--- config.mk ---
export PLATFORM = ihp-sg13g2
export DESIGN_NAME = sdram_mc_burst_arb
export DESIGN_NICKNAME = d
export VERILOG_FILES = /design/src/rtl/sdram_arb_pkg.sv /design/src/rtl/sdram_rr_pick.sv /design/src/rtl/sdram_mc_burst_arb.sv
export SDC_FILE = /design/constraint.sdc
export NUM_CORES = 1
export LEC_CHECK = 0
export BUFFER_PORTS_ARGS = -buffer_cell sg13g2_buf_1
export CORE_AREA = 24 24 430 433
export DETAILED_ROUTE_END_ITERATION = 7
export DIE_AREA = 0 0 454 457
export GPL_ROUTABILITY_DRIVEN = 0
export PLACE_DENSITY = 0.47
export SYNTH_ARGS = -nofsm -noshare
export SYNTH_HDL_FRONTEND = slang
export SYNTH_SLANG_ARGS = --single-unit
--- constraint.sdc ---
create_clock -name sys_clk -period 4 [get_ports sys_clk]
set_input_delay 0.8 -clock sys_clk [delete_from_list [all_inputs] [get_ports sys_clk]]
set_output_delay 0.8 -clock sys_clk [all_outputs]
set_load 0.005 [all_outputs]
--- src/rtl/sdram_arb_pkg.sv ---
// Shared types for the multi-channel SDRAM burst arbiter: FSM state encoding
// and channel-index width helper.
package sdram_arb_pkg;

    typedef enum logic [2:0] {
        IDLE     = 3'd0,
        WR_REQ   = 3'd1,
        WR_BURST = 3'd2,
        RD_REQ   = 3'd3,
        RD_BURST = 3'd4
    } arb_state_e;

    function automatic int CH_IDX_W(input int n);
        return (n > 1) ? $clog2(n) : 1;
    endfunction

endpackage

--- src/rtl/sdram_rr_pick.sv ---
// Combinational round-robin picker: first set request at or after ptr_i,
// returned as a one-hot grant plus its index.
module sdram_rr_pick
    import sdram_arb_pkg::*;
#(
    parameter int NUM_CH = 4
) (
    input  logic [NUM_CH-1:0]           req_i,
    input  logic [CH_IDX_W(NUM_CH)-1:0] ptr_i,
    output logic [NUM_CH-1:0]           gnt_o,
    output logic [CH_IDX_W(NUM_CH)-1:0] idx_o
);
    localparam int IW = CH_IDX_W(NUM_CH);

    logic          found;
    logic [IW-1:0] c;

    always_comb begin
        gnt_o = '0;
        idx_o = '0;
        found = 1'b0;
        c     = '0;
        for (int i = 0; i < NUM_CH; i++) begin
            c = IW'((int'(ptr_i) + i) % NUM_CH);
            if (!found && req_i[c]) begin
                found    = 1'b1;
                gnt_o[c] = 1'b1;
                idx_o    = c;
            end
        end
    end

endmodule

--- src/rtl/sdram_mc_burst_arb.sv ---
// Schedules per-channel write/read bursts onto one SDRAM request port and owns the
// circular region pointers. Define SDRAM_ARB_WR_PRIO_EN for global write priority.
module sdram_mc_burst_arb
    import sdram_arb_pkg::*;
#(
    parameter int NUM_CH = 4,
    parameter int ADDR_W = 24,
    parameter int LVL_W  = 10,
    parameter int BL_W   = 10
) (
    input  logic                        sys_clk,
    input  logic                        sys_rst,
    input  logic                        init_end,
    input  logic [NUM_CH*LVL_W-1:0]     ch_wr_level,
    input  logic [NUM_CH*LVL_W-1:0]     ch_rd_space,
    input  logic [NUM_CH-1:0]           ch_rd_en,
    input  logic [NUM_CH*ADDR_W-1:0]    ch_wr_b_addr,
    input  logic [NUM_CH*ADDR_W-1:0]    ch_wr_e_addr,
    input  logic [NUM_CH*ADDR_W-1:0]    ch_rd_b_addr,
    input  logic [NUM_CH*ADDR_W-1:0]    ch_rd_e_addr,
    input  logic [NUM_CH-1:0]           ch_addr_rst,
    input  logic [BL_W-1:0]             wr_burst_len,
    input  logic [BL_W-1:0]             rd_burst_len,
    output logic                        sdram_wr_req,
    input  logic                        sdram_wr_ack,
    output logic [ADDR_W-1:0]           sdram_wr_addr,
    output logic [BL_W-1:0]             sdram_wr_burst_len,
    output logic                        sdram_rd_req,
    input  logic                        sdram_rd_ack,
    output logic [ADDR_W-1:0]           sdram_rd_addr,
    output logic [BL_W-1:0]             sdram_rd_burst_len,
    output logic [CH_IDX_W(NUM_CH)-1:0] wr_grant_ch,
    output logic [CH_IDX_W(NUM_CH)-1:0] rd_grant_ch,
    output logic                        wr_grant_vld,
    output logic                        rd_grant_vld
);
    localparam int IW = CH_IDX_W(NUM_CH);

    arb_state_e      state_q;
    logic [IW-1:0]   rr_q, wr_ch_q, rd_ch_q;
    logic            wr_req_q, rd_req_q, wr_vld_q, rd_vld_q, sup_q;
    logic [ADDR_W-1:0] wr_addr_q, rd_addr_q;
    logic [BL_W-1:0] wr_len_q, rd_len_q;
    logic [ADDR_W-1:0] wr_ptr_q [NUM_CH];
    logic [ADDR_W-1:0] rd_ptr_q [NUM_CH];

    logic [ADDR_W-1:0] wr_b [NUM_CH];
    logic [ADDR_W-1:0] wr_e [NUM_CH];
    logic [ADDR_W-1:0] rd_b [NUM_CH];
    logic [ADDR_W-1:0] rd_e [NUM_CH];
    logic [NUM_CH-1:0] wr_elig, rd_elig;

    for (genvar g = 0; g < NUM_CH; g++) begin : g_ch
        assign wr_b[g] = ch_wr_b_addr[g*ADDR_W +: ADDR_W];
        assign wr_e[g] = ch_wr_e_addr[g*ADDR_W +: ADDR_W];
        assign rd_b[g] = ch_rd_b_addr[g*ADDR_W +: ADDR_W];
        assign rd_e[g] = ch_rd_e_addr[g*ADDR_W +: ADDR_W];
        assign wr_elig[g] = (wr_burst_len != '0) &&
                            (32'(ch_wr_level[g*LVL_W +: LVL_W]) >= 32'(wr_burst_len));
        assign rd_elig[g] = ch_rd_en[g] && (rd_burst_len != '0) &&
                            (32'(ch_rd_space[g*LVL_W +: LVL_W]) >= 32'(rd_burst_len));
    end

    logic          pick_any, grant_wr;
    logic [IW-1:0] pick_idx, rr_next;

`ifdef SDRAM_ARB_WR_PRIO_EN
    logic [NUM_CH-1:0] w_gnt, r_gnt;
    logic [IW-1:0]     w_idx, r_idx;

    sdram_rr_pick #(.NUM_CH(NUM_CH)) u_pick_wr (.req_i(wr_elig), .ptr_i(rr_q), .gnt_o(w_gnt), .idx_o(w_idx));
    sdram_rr_pick #(.NUM_CH(NUM_CH)) u_pick_rd (.req_i(rd_elig), .ptr_i(rr_q), .gnt_o(r_gnt), .idx_o(r_idx));

    assign grant_wr = |w_gnt;
    assign pick_any = grant_wr | (|r_gnt);
    assign pick_idx = grant_wr ? w_idx : r_idx;
`else
    logic [NUM_CH-1:0] any_gnt;

    sdram_rr_pick #(.NUM_CH(NUM_CH)) u_pick (.req_i(wr_elig | rd_elig), .ptr_i(rr_q), .gnt_o(any_gnt), .idx_o(pick_idx));

    // Within the picked channel a pending write outranks its read.
    assign grant_wr = |(any_gnt & wr_elig);
    assign pick_any = |any_gnt;
`endif

    assign rr_next = (pick_idx == IW'(NUM_CH - 1)) ? '0 : pick_idx + IW'(1);

    logic          wr_dir;
    logic [IW-1:0] cur_ch;
    assign wr_dir = (state_q == WR_REQ) || (state_q == WR_BURST);
    assign cur_ch = wr_dir ? wr_ch_q : rd_ch_q;

    // Advance by one burst; fall back to base when the following burst would overrun the region end.
    function automatic logic [ADDR_W-1:0] next_ptr(input logic [ADDR_W-1:0] p, input logic [BL_W-1:0] l,
                                                   input logic [ADDR_W-1:0] b, input logic [ADDR_W-1:0] e);
        logic [ADDR_W+1:0] n, lim;
        n   = (ADDR_W+2)'(p) + (ADDR_W+2)'(l);
        lim = (ADDR_W+2)'(e) + (ADDR_W+2)'(1);
        return (n + (ADDR_W+2)'(l) > lim) ? b : n[ADDR_W-1:0];
    endfunction

    always_ff @(posedge sys_clk) begin
        if (sys_rst) begin
            state_q   <= IDLE;
            rr_q      <= '0;
            wr_ch_q   <= '0;
            rd_ch_q   <= '0;
            wr_req_q  <= 1'b0;
            rd_req_q  <= 1'b0;
            wr_vld_q  <= 1'b0;
            rd_vld_q  <= 1'b0;
            sup_q     <= 1'b0;
            wr_addr_q <= '0;
            rd_addr_q <= '0;
            wr_len_q  <= '0;
            rd_len_q  <= '0;
            for (int i = 0; i < NUM_CH; i++) begin
                wr_ptr_q[i] <= wr_b[i];
                rd_ptr_q[i] <= rd_b[i];
            end
        end else begin
            for (int i = 0; i < NUM_CH; i++) begin
                if (ch_addr_rst[i]) begin
                    wr_ptr_q[i] <= wr_b[i];
                    rd_ptr_q[i] <= rd_b[i];
                end
            end
            // A reload that lands on the in-flight channel cancels its end-of-burst advance.
            if (state_q != IDLE && ch_addr_rst[cur_ch])
                sup_q <= 1'b1;

            case (state_q)
                IDLE: begin
                    if (init_end && pick_any) begin
                        rr_q  <= rr_next;
                        sup_q <= ch_addr_rst[pick_idx];
                        if (grant_wr) begin
                            wr_ch_q   <= pick_idx;
                            wr_addr_q <= wr_ptr_q[pick_idx];
                            wr_len_q  <= wr_burst_len;
                            wr_req_q  <= 1'b1;
                            wr_vld_q  <= 1'b1;
                            state_q   <= WR_REQ;
                        end else begin
                            rd_ch_q   <= pick_idx;
                            rd_addr_q <= rd_ptr_q[pick_idx];
                            rd_len_q  <= rd_burst_len;
                            rd_req_q  <= 1'b1;
                            rd_vld_q  <= 1'b1;
                            state_q   <= RD_REQ;
                        end
                    end
                end
                WR_REQ: begin
                    if (sdram_wr_ack) begin
                        wr_req_q <= 1'b0;
                        state_q  <= WR_BURST;
                    end
                end
                WR_BURST: begin
                    if (!sdram_wr_ack) begin
                        wr_vld_q <= 1'b0;
                        state_q  <= IDLE;
                        if (!sup_q && !ch_addr_rst[wr_ch_q])
                            wr_ptr_q[wr_ch_q] <= next_ptr(wr_addr_q, wr_len_q, wr_b[wr_ch_q], wr_e[wr_ch_q]);
                    end
                end
                RD_REQ: begin
                    if (sdram_rd_ack) begin
                        rd_req_q <= 1'b0;
                        state_q  <= RD_BURST;
                    end
                end
                RD_BURST: begin
                    if (!sdram_rd_ack) begin
                        rd_vld_q <= 1'b0;
                        state_q  <= IDLE;
                        if (!sup_q && !ch_addr_rst[rd_ch_q])
                            rd_ptr_q[rd_ch_q] <= next_ptr(rd_addr_q, rd_len_q, rd_b[rd_ch_q], rd_e[rd_ch_q]);
                    end
                end
                default: state_q <= IDLE;
            endcase
        end
    end

    assign sdram_wr_req       = wr_req_q;
    assign sdram_wr_addr      = wr_addr_q;
    assign sdram_wr_burst_len = wr_len_q;
    assign sdram_rd_req       = rd_req_q;
    assign sdram_rd_addr      = rd_addr_q;
    assign sdram_rd_burst_len = rd_len_q;
    assign wr_grant_ch        = wr_ch_q;
    assign rd_grant_ch        = rd_ch_q;
    assign wr_grant_vld       = wr_vld_q;
    assign rd_grant_vld       = rd_vld_q;

endmodule
* After elaboration in Yosys (flattened, before gate mapping) *
Memory sizes are Yosys's and may differ from the RTL's. A register that Yosys moved wholly into a read port is not among the register bits.
Index checks and enable logic that the tools add are counted.

cells by class
  mux-type cells = 105
  bitwise operators = 16
  $lt $le $gt $ge = 24
  eq/ne operators = 12
  reductions and logical operators = 48
  $add $sub $neg = 10

operators by type and width
  kind                                                                count
  two-way mux 24 bit                                                  18
  binary-select mux 24 bit (select 2 bit)                             4
  greater-or-equal comparator 10 bit                                  8
  adder 25 x 10 -> 26 bit                                             2
  greater-than comparator 26 x 25 -> 1 bit                            2
  adder 24 x 1 -> 25 bit (second input constant)                      2
  adder 24 x 10 -> 25 bit                                             2
  two-way mux 1 bit                                                   50
  less-than comparator 2 x 3 -> 1 bit (second input constant)         8
  logical AND 1 bit                                                   23
  nonzero test 10 bit                                                 2
  binary-select mux 1 bit (select 2 bit)                              8
  two-way mux 4 bit                                                   4
  bitwise OR 4 bit                                                    4
  AND reduction 4 bit                                                 4
  two-way mux 3 bit                                                   5
  case mux 3 bit (5 select lines)                                     1
  two-way mux 2 bit                                                   7
  != test 2 bit (second input constant)                               7
  demux 1 bit (select 2 bit)                                          4
  greater-or-equal comparator 2 x 1 -> 1 bit (second input constant)  4
  bitwise OR 1 bit                                                    8
  case mux 1 bit (2 select lines)                                     4
  nonzero test 2 bit                                                  4
  18 further kinds                                                    30

word-level totals
  RAM bits = 192
  memories kept = 2
  register bits after elaboration = 34
  input port bits = 497
  output and inout bits = 76
  logic and storage cells = 228

memory list
  memory    words  bits a word  rd ports  clocked after memory_dff  wr ports  line                      text
  rd_ptr_q  4      24           1         1                         5         sdram_mc_burst_arb.sv:45  logic [ADDR_W-1:0] rd_ptr_q [NUM_CH];
  wr_ptr_q  4      24           1         1                         5         sdram_mc_burst_arb.sv:44  logic [ADDR_W-1:0] wr_ptr_q [NUM_CH];

* Longest topological paths before layout *
Gate-level depths: netlist of the first run.

  depth after elaboration = 21
  gate-level depth with buffers = 31
  depth with buffers taken out = 17

* Cells and area by module *
A second synthesis of the first run with hierarchy kept.

unflattened totals
  cells, all modules = 3146
  area total of the unflattened synthesis = 46901.4 um^2

by module, submodules not included
  module              instances  seq. area each (um^2)  cells each  area each (um^2)
  sdram_mc_burst_arb  1          13422.9                3112        46593.0
  sdram_rr_pick       1          0.0                    34          308.4

* Worst setup path after synthesis of the first run *
OpenSTA, ideal clock, no wires.

  kind = input to register
  start point = in ch_wr_e_addr[50]
  end point = mem wr_ptr_q[0][20]
  required time = 3870 ps
  setup slack = 307 ps
  stages on the path = 23
  library setup time = 130 ps
  data arrival time = 3563 ps
  buffers on the path = 6
  cell sequence = mux4_1 buf_1 nand4_1 buf_1 nor2_1 and4_1 buf_2 inv_1 nor3_1 xnor2_1 xor2_1 mux2_1 mux2_1 nor3_2 nand4_1 a21oi_1 nor4_1 nor4_2 buf_8 buf_8 mux2_1 buf_2 o21ai_1

RTL lines
  item         line                      text
  from (decl)  sdram_mc_burst_arb.sv:18  input logic [NUM_CH*ADDR_W-1:0] ch_wr_e_addr,
  to (decl)    sdram_mc_burst_arb.sv:44

==> results of run 1 <==
==> per-layer routing <==
layer	up-vias	share of wire
Metal1	13800	-
Metal2	12600	0.51
Metal3	656	0.46
Metal4	32	0.028
Metal5	-	0.0034
==> logic make-up after synthesis <==
| logic type | count (synthesis) | synth area share |
|---|---|---|
| AOI/OAI and AO/OA | 673 | 0.145 |
| xor gates and xnor gates | 154 | 0.0455 |
| buffers and inverters | 556 | 0.104 |
| DFF | 274 | 0.273 |
| muxes | 378 | 0.200 |
| other | 1 | 0.000148 |
| and+or+nand+nor | 1232 | 0.232 |
==> state kept, by name (all words and copies together) (netlist names) <==
name,flops
sdram_wr_burst_len,10
wr_grant_ch,2
rd_grant_ch,2
sdram_wr_req,1
wr_ptr_q,96
sdram_rd_burst_len,10
rd_grant_vld,1
sdram_rd_req,1
rd_ptr_q,96
sdram_rd_addr,24
rr_q,2
wr_grant_vld,1
state_q,3
sdram_wr_addr,24
sup_q,1
==> worst paths after layout <==
check | startpoint | endpoint | slack (ns) | cells past startpoint
worst max-delay path | sdram_rd_burst_len[1]$_SDFFE_PP0P_ | rd_ptr_q[2][11]$_DFFE_PP_ | 0.23 | 25
worst min-delay path | sdram_wr_addr[18]$_SDFFE_PP0P_ | sdram_wr_addr[18]$_SDFFE_PP0P_ | 0.30 | 2
worst max register to register | sdram_rd_burst_len[1]$_SDFFE_PP0P_ | rd_ptr_q[2][11]$_DFFE_PP_ | 0.23 | 25
worst min register to register | sdram_wr_addr[18]$_SDFFE_PP0P_ | sdram_wr_addr[18]$_SDFFE_PP0P_ | 0.30 | 2
==> Yosys cell counts (34+ instances only) <==
cell and count:
dfrbpq_1 274, buf_1 263, nor2_1 238, a21oi_1 218
mux2_1 217, o21ai_1 212, nand2_1 193, mux4_1 146
and2_1 144, a221oi_1 140, inv_1 138, nand2b_1 124
xnor2_1 110, nand3_1 103, a22oi_1 67, nor4_1 66
buf_4 64, nor2b_1 60, nor3_1 59, and4_1 48
buf_2 48, xor2_1 44, nand4_1 42, or2_1 40
or4_1 34
==> worst reg2reg max path, stage by stage (launching register included) <==
cell and delay, ns:
dfrbpq_2 0.20, a22oi_1 0.11, buf_1 0.10, nor2_1 0.04, a221oi_1 0.20, buf_2 0.15, buf_1 0.10, a21oi_2 0.12
nor4_1 0.27, nor3_2 0.10, or4_1 0.19, a221oi_1 0.15, buf_2 0.16, buf_1 0.10, and4_1 0.16, or4_1 0.11
nand4_1 0.18, nor4_2 0.19, a22oi_1 0.15, o21ai_1 0.10, buf_1 0.11, nor2_2 0.06, buf_4 0.12, buf_2 0.11
nor4_1 0.26, a221oi_1 0.08
==> final cells by class <==
class                      count  area (um^2)  share of cell area
timing repair buffer        1070         8440               0.147
clock buffer                  50         2270              0.0394
sequential                   274        13400               0.234
tie                          274         1990              0.0346
multi-input combinational   2437        30600               0.532
inverter                     139          758              0.0132
==> stage by stage <==
| stage | power [mW] | setup TNS, ns | instance area (um^2) | utilization | setup WS (ns) |
|---|---|---|---|---|---|
| 3_5_place_dp | 7.53 | 0 | 54700 | 0.333 | 0.000161 |
| 2_1_floorplan | 6.52 | 0 | 51100 | - | 0.307 |
| 6_report | 10.3 | 0 | 57500 | 0.350 | 0.233 |
| 4_1_cts | 10.3 | 0 | 56900 | 0.347 | 0.0127 |
| 3_3_place_gp | 7.54 | -0.928 | 54700 | 0.333 | -0.0335 |
| 5_1_grt | 10.8 | -0.282 | 57500 | 0.350 | -0.0281 |
==> power groups by stage <==
stage	clock [mW]	combinational (mW)	sequential, mW
floorplan	0	2.41	4.11
finish	2.79	3.33	4.20
detailed placement	0	3.30	4.23
global route	2.91	3.64	4.23
global placement	0	3.31	4.23
CTS	2.81	3.32	4.20
==> timing repair <==
action | in CTS | in global routing
gates resized for setup | 0 | 36
setup buffers | 0 | 56
setup endpoints to repair | 0 | 192
==> run metrics, run 1 <==
Metal3 wire len=around 75 mm; max-cap violations=0; Fin Hold WS=between 0.2 and 0.3 ns; Leak=6880 nW; Syn Inst Count=3,268; Buf+Inv Stages, Crit Path=8; Placed Instances=around 4,100; Worst Setup End Kind=flop; core area=~0.16 mm^2; drt pass-1 iters=5; status=completed; die height=approximately 460 um; kind of critical path=reg2reg; die width=between 400 and 500 um; PwrDens=between 150 and 200 mW/mm^2; leading area contributor after synthesis=dfrbpq_1; CP Launch Type=flop; fmax=between 200 and 300 MHz; Metal4 usage=0.00158; setup violators final=0; CP required=a little over 4 ns; post-route clock skew=between 0.008 and 0.009 ns; Seq/Total Area, Yosys=0.273; # clock sinks=around 270; DR WL/cell=between 30 and 40 um; CP arrival=a little under 4 ns; Metal4 WL=4.58 mm; share of layout cells above drive strength 1=0.0488; synth unique cells=40; final period utilization=0.942; clock period minus worst slack=3.77 ns; worst rel slew slack=0.663; CTS root buf=buf_16; H-tree Lvls=3; vias in the first global route=between 20,000 and 30,000; Peak supply drop=0.00577 V; Synth top area share=0.273; GRT Total Usage=0.0983; Tapcell Cnt=0; Worst path slowest cell=nor4_1; Layout fillers=about 11,000; # port buffers=~570; TritonCTS clock tree=built; Switching Share=0.284; Worst-Skew Late Latency=0.29 ns; #FFs+latches synth=~270; Seq pwr share=0.407; synthesized area=~0.049 mm^2; commonest non-fill, non-tap cell in the layout=buf_1; crit-path max FO=8; Sw Pwr=approximately 2.9 mW; # hold bufs at CTS=0; DRC=0; worst min-delay path category=reg2reg; max-fanout violation count=0; clk slew on worst S/H paths=about 0.03 ns; initial antenna violation count=4; Int Pwr=7.38 mW; P&R area growth vs syn=17.1%; Metal3 track demand over resource=0.164; starting DRC count in detailed routing=1,604; Final Net Count=roughly 4,700; # diodes=0; worst slew pin tran=about 0.84 ns; commonest cells after routing, fill and taps aside=969 x buf_1, 274 x tiehi, 269 x dfrbpq_1; Comb power frac=0.323; GRT busiest layer=Metal2; grt ovf=0; Boundary Pins=573; first-pass GRT wire length=approximately 230 mm; FP Rows=around 110; Post-Layout Cell Count=around 4,200; Fin. Hold Viols=0; largest net degree at the start of global routing=9; DRT Metal2 WL=83.3 mm; initial core utilization=0.299; Mean Syn Cell Area=approximately 15 um^2; ys flop type=dfrbpq_1; vias=between 20,000 and 30,000; most frequent CP cell=buf_1; Synth Warn #=1; Num CTS Buffers=44; WL final=between 150 and 200 mm; clock network power share=0.270; Final ANT Viol Nets=0; Detail Placement HPWL=about 140 mm; Die Footprint=roughly 0.21 mm^2; Slew Viols, Final=0; crit-path max cell delay=~0.27 ns; Metal2 GRT Util=0.233; drt via density=~6.4; CP top delay family=simple AND/OR/NAND/NOR gates; Max Root-Sink Buffers=3; synth top area cells=dfrbpq_1 27%, mux4_1 11%, mux2_1 8.0%
No activity file was read; power rests on OpenSTA's default activity.
==> run 2: changes to the inputs <==
CELL_PAD_IN_SITES_DETAIL_PLACEMENT = 1   (was unset)
CELL_PAD_IN_SITES_GLOBAL_PLACEMENT = 1   (was unset)
PLACE_DENSITY = 0.58   (was 0.47)
==> run metrics, run 2 (same netlist as run 1, synthesis figures left out) <==
Fin Hold WS=0.309 ns; worst min-delay path category=reg2reg; largest net degree at the start of global routing=9; initial core utilization=0.299; CP top delay family=compound AO/OA/AOI/OAI gates; max-fanout violation count=0; Core Util, Final=0.357; CTS root buf=buf_16; Worst-Skew Late Latency=0.29 ns; FP Rows=roughly 110; Top Registers=rd_ptr_q (96), wr_ptr_q (96); drt via density=~6.4; Buf+Inv Stages, Crit Path=6; DRC=0; grt ovf=0; crit-path max cell delay=~0.26 ns; FF/Latch Area=approximately 0.013 mm^2; Die Footprint=slightly above 0.2 mm^2; Leak=approximately 6500 nW; Worst path slowest cell=or4_1; # hold bufs at CTS=0; CP arrival=roughly 4 ns; clock period minus worst slack=3.86 ns; Final ANT Viol Nets=0; Peak supply drop=~0.0038 V; CP Launch Type=flop; crit-path max FO=7; top layer used by detailed routing=Metal5; # clock sinks=about 270; Final Net Count=between 4,000 and 5,000; Detail Placement HPWL=around 140 mm; # diodes=0; status=completed; Metal3 wire len=approximately 77 mm; clk slew on worst S/H paths=0.02 ns; Boundary Pins=between 500 and 600; Num CTS Buffers=44; vias=around 27,000; fmax=between 200 and 300 MHz; P&R area growth vs syn=19.2%; post-route clock skew=around 0.0066 ns; final total power=10.4 mW; Fin. Hold Viols=0; commonest non-fill, non-tap cell in the layout=buf_1; Max Root-Sink Buffers=3; worst slew pin tran=~0.54 ns; core area=0.164 mm^2; Slew Viols, Final=0; share of layout cells above drive strength 1=0.0602; WP depth=23; RSZ-0062 raised after global routing=true; drt pass-1 iters=5; final critical-path setup slack=about 0.14 ns; starting DRC count in detailed routing=roughly 1,600; GRT Total Usage=0.102; Worst Setup End Kind=flop; PwrDens=about 180 mW/mm^2; initial antenna violation count=2; multi-input logic area=roughly 0.031 mm^2; setup violators final=0; CP required=~4.1 ns; WL final=~170 mm; worst hold path depth=2; Layout fillers=approximately 12,000; Metal4 WL=between 3 and 4 mm; worst rel slew slack=0.783; DRT Metal2 WL=between 80 and 90 mm; first-pass GRT wire length=approximately 240 mm; Tapcell Cnt=0; die width=~450 um; final period utilization=0.964; TritonCTS clock tree=built; reg2reg path depth=23; critical path, cell by cell=a22oi_1, o21ai_1, a221oi_1, buf_4, a21oi_2, or4_1, a22oi_1, o21ai_1, a221oi_1, buf_4, buf_8, nand4_1, a21oi_2, mux2_1, nor4_2, a22oi_1, o21ai_1, a21o_1, buf_8, nand2_2, buf_8, buf_16, a221oi_1; H-tree Lvls=3; DR WL/cell=around 40 um; # port buffers=~570; Placement Setup Slack=-0.346 ns; kind of critical path=reg2reg; die height=457 um; commonest cells after routing, fill and taps aside=975 x buf_1, 274 x tiehi, 266 x dfrbpq_1; vias in the first global route=around 28,000; max-cap violations=0
## run 2: changes by cell type in the layout (fill, tap and decap cells not counted), sizes merged
cell | previous run | this run
buf | 1120 | 1147
inv | 139 | 140
## run 2: where the power goes
part / switching, mW / internal (mW) / total (mW)
Clock: 0.986 / 1.82 / 2.81
Combinational: 1.82 / 1.58 / 3.41
Sequential: 0.186 / 4.02 / 4.20
Total: 3.00 / 7.42 / 10.4
## run 2: worst register-to-register path, stage by stage, from the launching register on
cell      delay [ns]
dfrbpq_2        0.21
a22oi_1         0.14
o21ai_1         0.12
a221oi_1        0.18
buf_4           0.16
a21oi_2         0.15
or4_1           0.26
a22oi_1         0.13
o21ai_1         0.14
a221oi_1        0.18
buf_4           0.16
buf_8           0.08
nand4_1         0.18
a21oi_2         0.18
mux2_1          0.20
nor4_2          0.19
a22oi_1         0.17
o21ai_1         0.10
a21o_1          0.16
buf_8           0.09
nand2_2         0.15
buf_8           0.15
buf_16          0.08
a221oi_1        0.13
## run 2: routing by layer
| metal | global-route usage | vias to the layer above |
|---|---|---|
| Metal1 | - | 13800 |
| Metal2 | 0.247 | 12900 |
| Metal3 | 0.167 | 470 |
| Metal4 | 0.000799 | 6 |
| Metal5 | 0 | - |
## run 2: what timing repair did
| item | in CTS | in global routing |
|---|---|---|
| setup buffers | 4 | 65 |
| setup endpoints to repair | 86 | 192 |
| pin swaps | 4 | 107 |
| gates resized for setup | 1 | 102 |
## run 2: per-stage QoR
| step | area [um^2] | instances | setup TNS (ns) |
|---|---|---|---|
| 5_1_grt | 58500 | 4272 | -9.13 |
| 2_1_floorplan | 51100 | 3541 | 0 |
| 6_report | 58500 | 4272 | 0 |
| 4_1_cts | 57200 | 4208 | 0 |
| 3_5_place_dp | 54900 | 4153 | -28.47 |
| 3_3_place_gp | 54900 | 4153 | -26.94 |
## run 2: final timing paths
path / from / endpoint / slack (ns)
max: sdram_rd_burst_len[1]$_SDFFE_PP0P_ / rd_ptr_q[2][3]$_DFFE_PP_ / 0.14
min: sdram_wr_addr[18]$_SDFFE_PP0P_ / sdram_wr_addr[18]$_SDFFE_PP0P_ / 0.31
max reg2reg: sdram_rd_burst_len[1]$_SDFFE_PP0P_ / rd_ptr_q[2][3]$_DFFE_PP_ / 0.14
min reg2reg: sdram_wr_addr[18]$_SDFFE_PP0P_ / sdram_wr_addr[18]$_SDFFE_PP0P_ / 0.31
## run 2: area by class of cell
class	instances	share of cell area
repair buffers	1097	0.158
clock buffers	50	0.0387
multi-input cells	2437	0.527
inverters	139	0.0130
tie cells	274	0.0340
flip-flops and latches	274	0.230
clock inverters	1	0.0000930
==> run 3: changes to the inputs <==
ABC_AREA = 1   (was unset)
CORE_AREA = 24 24 400 403   (was 24 24 430 433)
DIE_AREA = 0 0 424 427   (was 0 0 454 457)
PLACE_DENSITY = 0.62   (was 0.58)
==> run metrics, run 3 <==
status=completed; # port buffers=about 570; # clock sinks=approximately 270; drt pass-1 iters=5; DRC=0; largest net degree at the start of global routing=9; setup violators final=0; Final ANT Viol Nets=0; Leak=around 5200 nW; vias=roughly 27,000; clk slew on worst S/H paths=about 0.030 ns; Num CTS Buffers=between 40 and 50; core area=about 0.14 mm^2; cell area after layout=0.0531 mm^2; drt via density=5.73; Die Footprint=between 0.15 and 0.2 mm^2; synth top area cells=dfrbpq_1 32%, nand2_1 13%, a22oi_1 8.1%; leading area contributor after synthesis=dfrbpq_1; Post-Layout Cell Count=4,673; Top Registers=rd_ptr_q (96), wr_ptr_q (96); max-fanout violation count=0; Detail Placement HPWL=roughly 140 mm; initial core utilization=0.300; CP required=between 4 and 5 ns; CTS root buf=buf_16; max-cap violations=0; Boundary Pins=between 500 and 600; final total power=approximately 16 mW; first-pass GRT wire length=approximately 220 mm; die height=roughly 430 um; clock period minus worst slack=~3.8 ns; share of layout cells above drive strength 1=0.0835; RSZ-0062 raised after global routing=true; synth unique cells=36; # diodes=0; DP Area=0.0496 mm^2; Final Net Count=a little over 5,000; Syn Inst Count=3,534; Mean Syn Cell Area=roughly 12 um^2; TritonCTS clock tree=built; H-tree Lvls=3; DR WL/cell=about 34 um; worst slew pin tran=between 0.6 and 0.7 ns; Peak supply drop=around 0.011 V; final period utilization=0.941; worst rel slew slack=0.742; Core Util, Final=0.377; WL final=160 mm; Slew Viols, Final=0; Seq/Total Area, Yosys=0.318; most frequent CP cell=nand3_1; FP Rows=just under 100; kind of critical path=reg2reg; Worst Setup End Kind=flop; PwrDens=between 300 and 400 mW/mm^2; crit-path max cell delay=between 0.2 and 0.25 ns; ys flop type=dfrbpq_1; Synth Warn #=1; CP Launch Type=flop; Fin Hold WS=a little under 0.3 ns; crit-path max FO=7; CP arrival=3.92 ns; Layout fillers=roughly 11,000; die width=between 400 and 500 um; Worst-Skew Late Latency=0.28 ns; Worst path slowest cell=nand4_1; Tapcell Cnt=0; Fin. Hold Viols=0; Max Root-Sink Buffers=3; fmax=266 MHz; synthesized area=0.0422 mm^2; most frequent cells after synthesis=768 x nand2_1, 314 x inv_1, 313 x a22oi_1, 274 x dfrbpq_1, 256 x nor2_1; initial antenna violation count=0; starting DRC count in detailed routing=roughly 1,300; reg2reg path depth=34; Synth top area share=0.318; post-route clock skew=0.00810 ns; worst hold path depth=2; #FFs+latches synth=~270; count leader, synth=nand2_1; commonest cells after routing, fill and taps aside=976 x buf_1, 719 x nand2_1, 313 x a22oi_1; vias in the first global route=about 28,000; grt ovf=0; Placed Instances=roughly 4,500; P&R area growth vs syn=25.8%; commonest non-fill, non-tap cell in the layout=buf_1; GRT Total Usage=0.110; worst min-delay path category=reg2reg
## run 3: cell type report
type                    instances  area, um^2  share of cell area
multi-input cells            2663       24800               0.468
flip-flops and latches        274       13400               0.253
repair buffers               1091        8760               0.165
clock buffers                  50        2270              0.0427
tie cells                     274        1990              0.0375
inverters                     321        1790              0.0338
## run 3: power breakdown
group	total, mW	internal [mW]	switching (mW)
registers	4.63	4.30	0.330
logic	8.63	3.28	5.35
clock network	2.78	1.82	0.956
total	16.0	9.40	6.64
## run 3: timing repair
action                     in CTS  in global routing
setup endpoints to repair      10                263
resized for setup               1                130
cloned                          0                  0
setup buffers                   0                 87
hold buffers                    0                  0
pin swaps                       2                 62
## run 3: cell families (layout without fill, tap and decap cells)
group | after synthesis | in the layout | synth area share
and+or+nand+nor | 1733 | 1733 | 0.340
AOI/OAI and AO/OA | 795 | 795 | 0.192
buffers and inverters | 596 | 1462 | 0.101
DFF | 274 | 274 | 0.318
xor gates and xnor gates | 113 | 113 | 0.0389
muxes | 22 | 22 | 0.00946
other | 1 | 274 | 0.000172
## run 3: critical path, delay by kind of cell, from the launching register on
| family | cells | cell delay (ns) |
|---|---|---|
| AND/OR/NAND/NOR | 24 | 2.32 |
| buffers and inverters | 7 | 0.69 |
| XOR/XNOR | 3 | 0.43 |
| flip-flops | 1 | 0.20 |
## run 3: routing by layer
metal	wire length (um)	vias to the layer above	track usage
Metal4	3490	6	0.000983
Metal5	25	-	0
Metal2	77900	12400	0.243
Metal1	-	13900	-
Metal3	78200	439	0.199
## run 3: through the flow
| step | TNS [ns] | setup slack (ns) |
|---|---|---|
| 6_report | 0 | 0.238 |
| 4_1_cts | 0 | 0.00279 |
| 3_5_place_dp | -3.92 | -0.300 |
| 2_1_floorplan | 0 | 0.214 |
| 5_1_grt | -10.91 | -0.133 |
| 3_3_place_gp | -0.120 | -0.0875 |
## run 3: path summary, 6_finish.rpt
check | from | to | slack [ns]
min | wr_ptr_q[1][0]$_DFFE_PP_ | wr_ptr_q[1][0]$_DFFE_PP_ | 0.29
max | sdram_rd_addr[1]$_SDFFE_PP0P_ | rd_ptr_q[3][22]$_DFFE_PP_ | 0.24
min reg2reg | wr_ptr_q[1][0]$_DFFE_PP_ | wr_ptr_q[1][0]$_DFFE_PP_ | 0.29
max reg2reg | sdram_rd_addr[1]$_SDFFE_PP0P_ | rd_ptr_q[3][22]$_DFFE_PP_ | 0.24
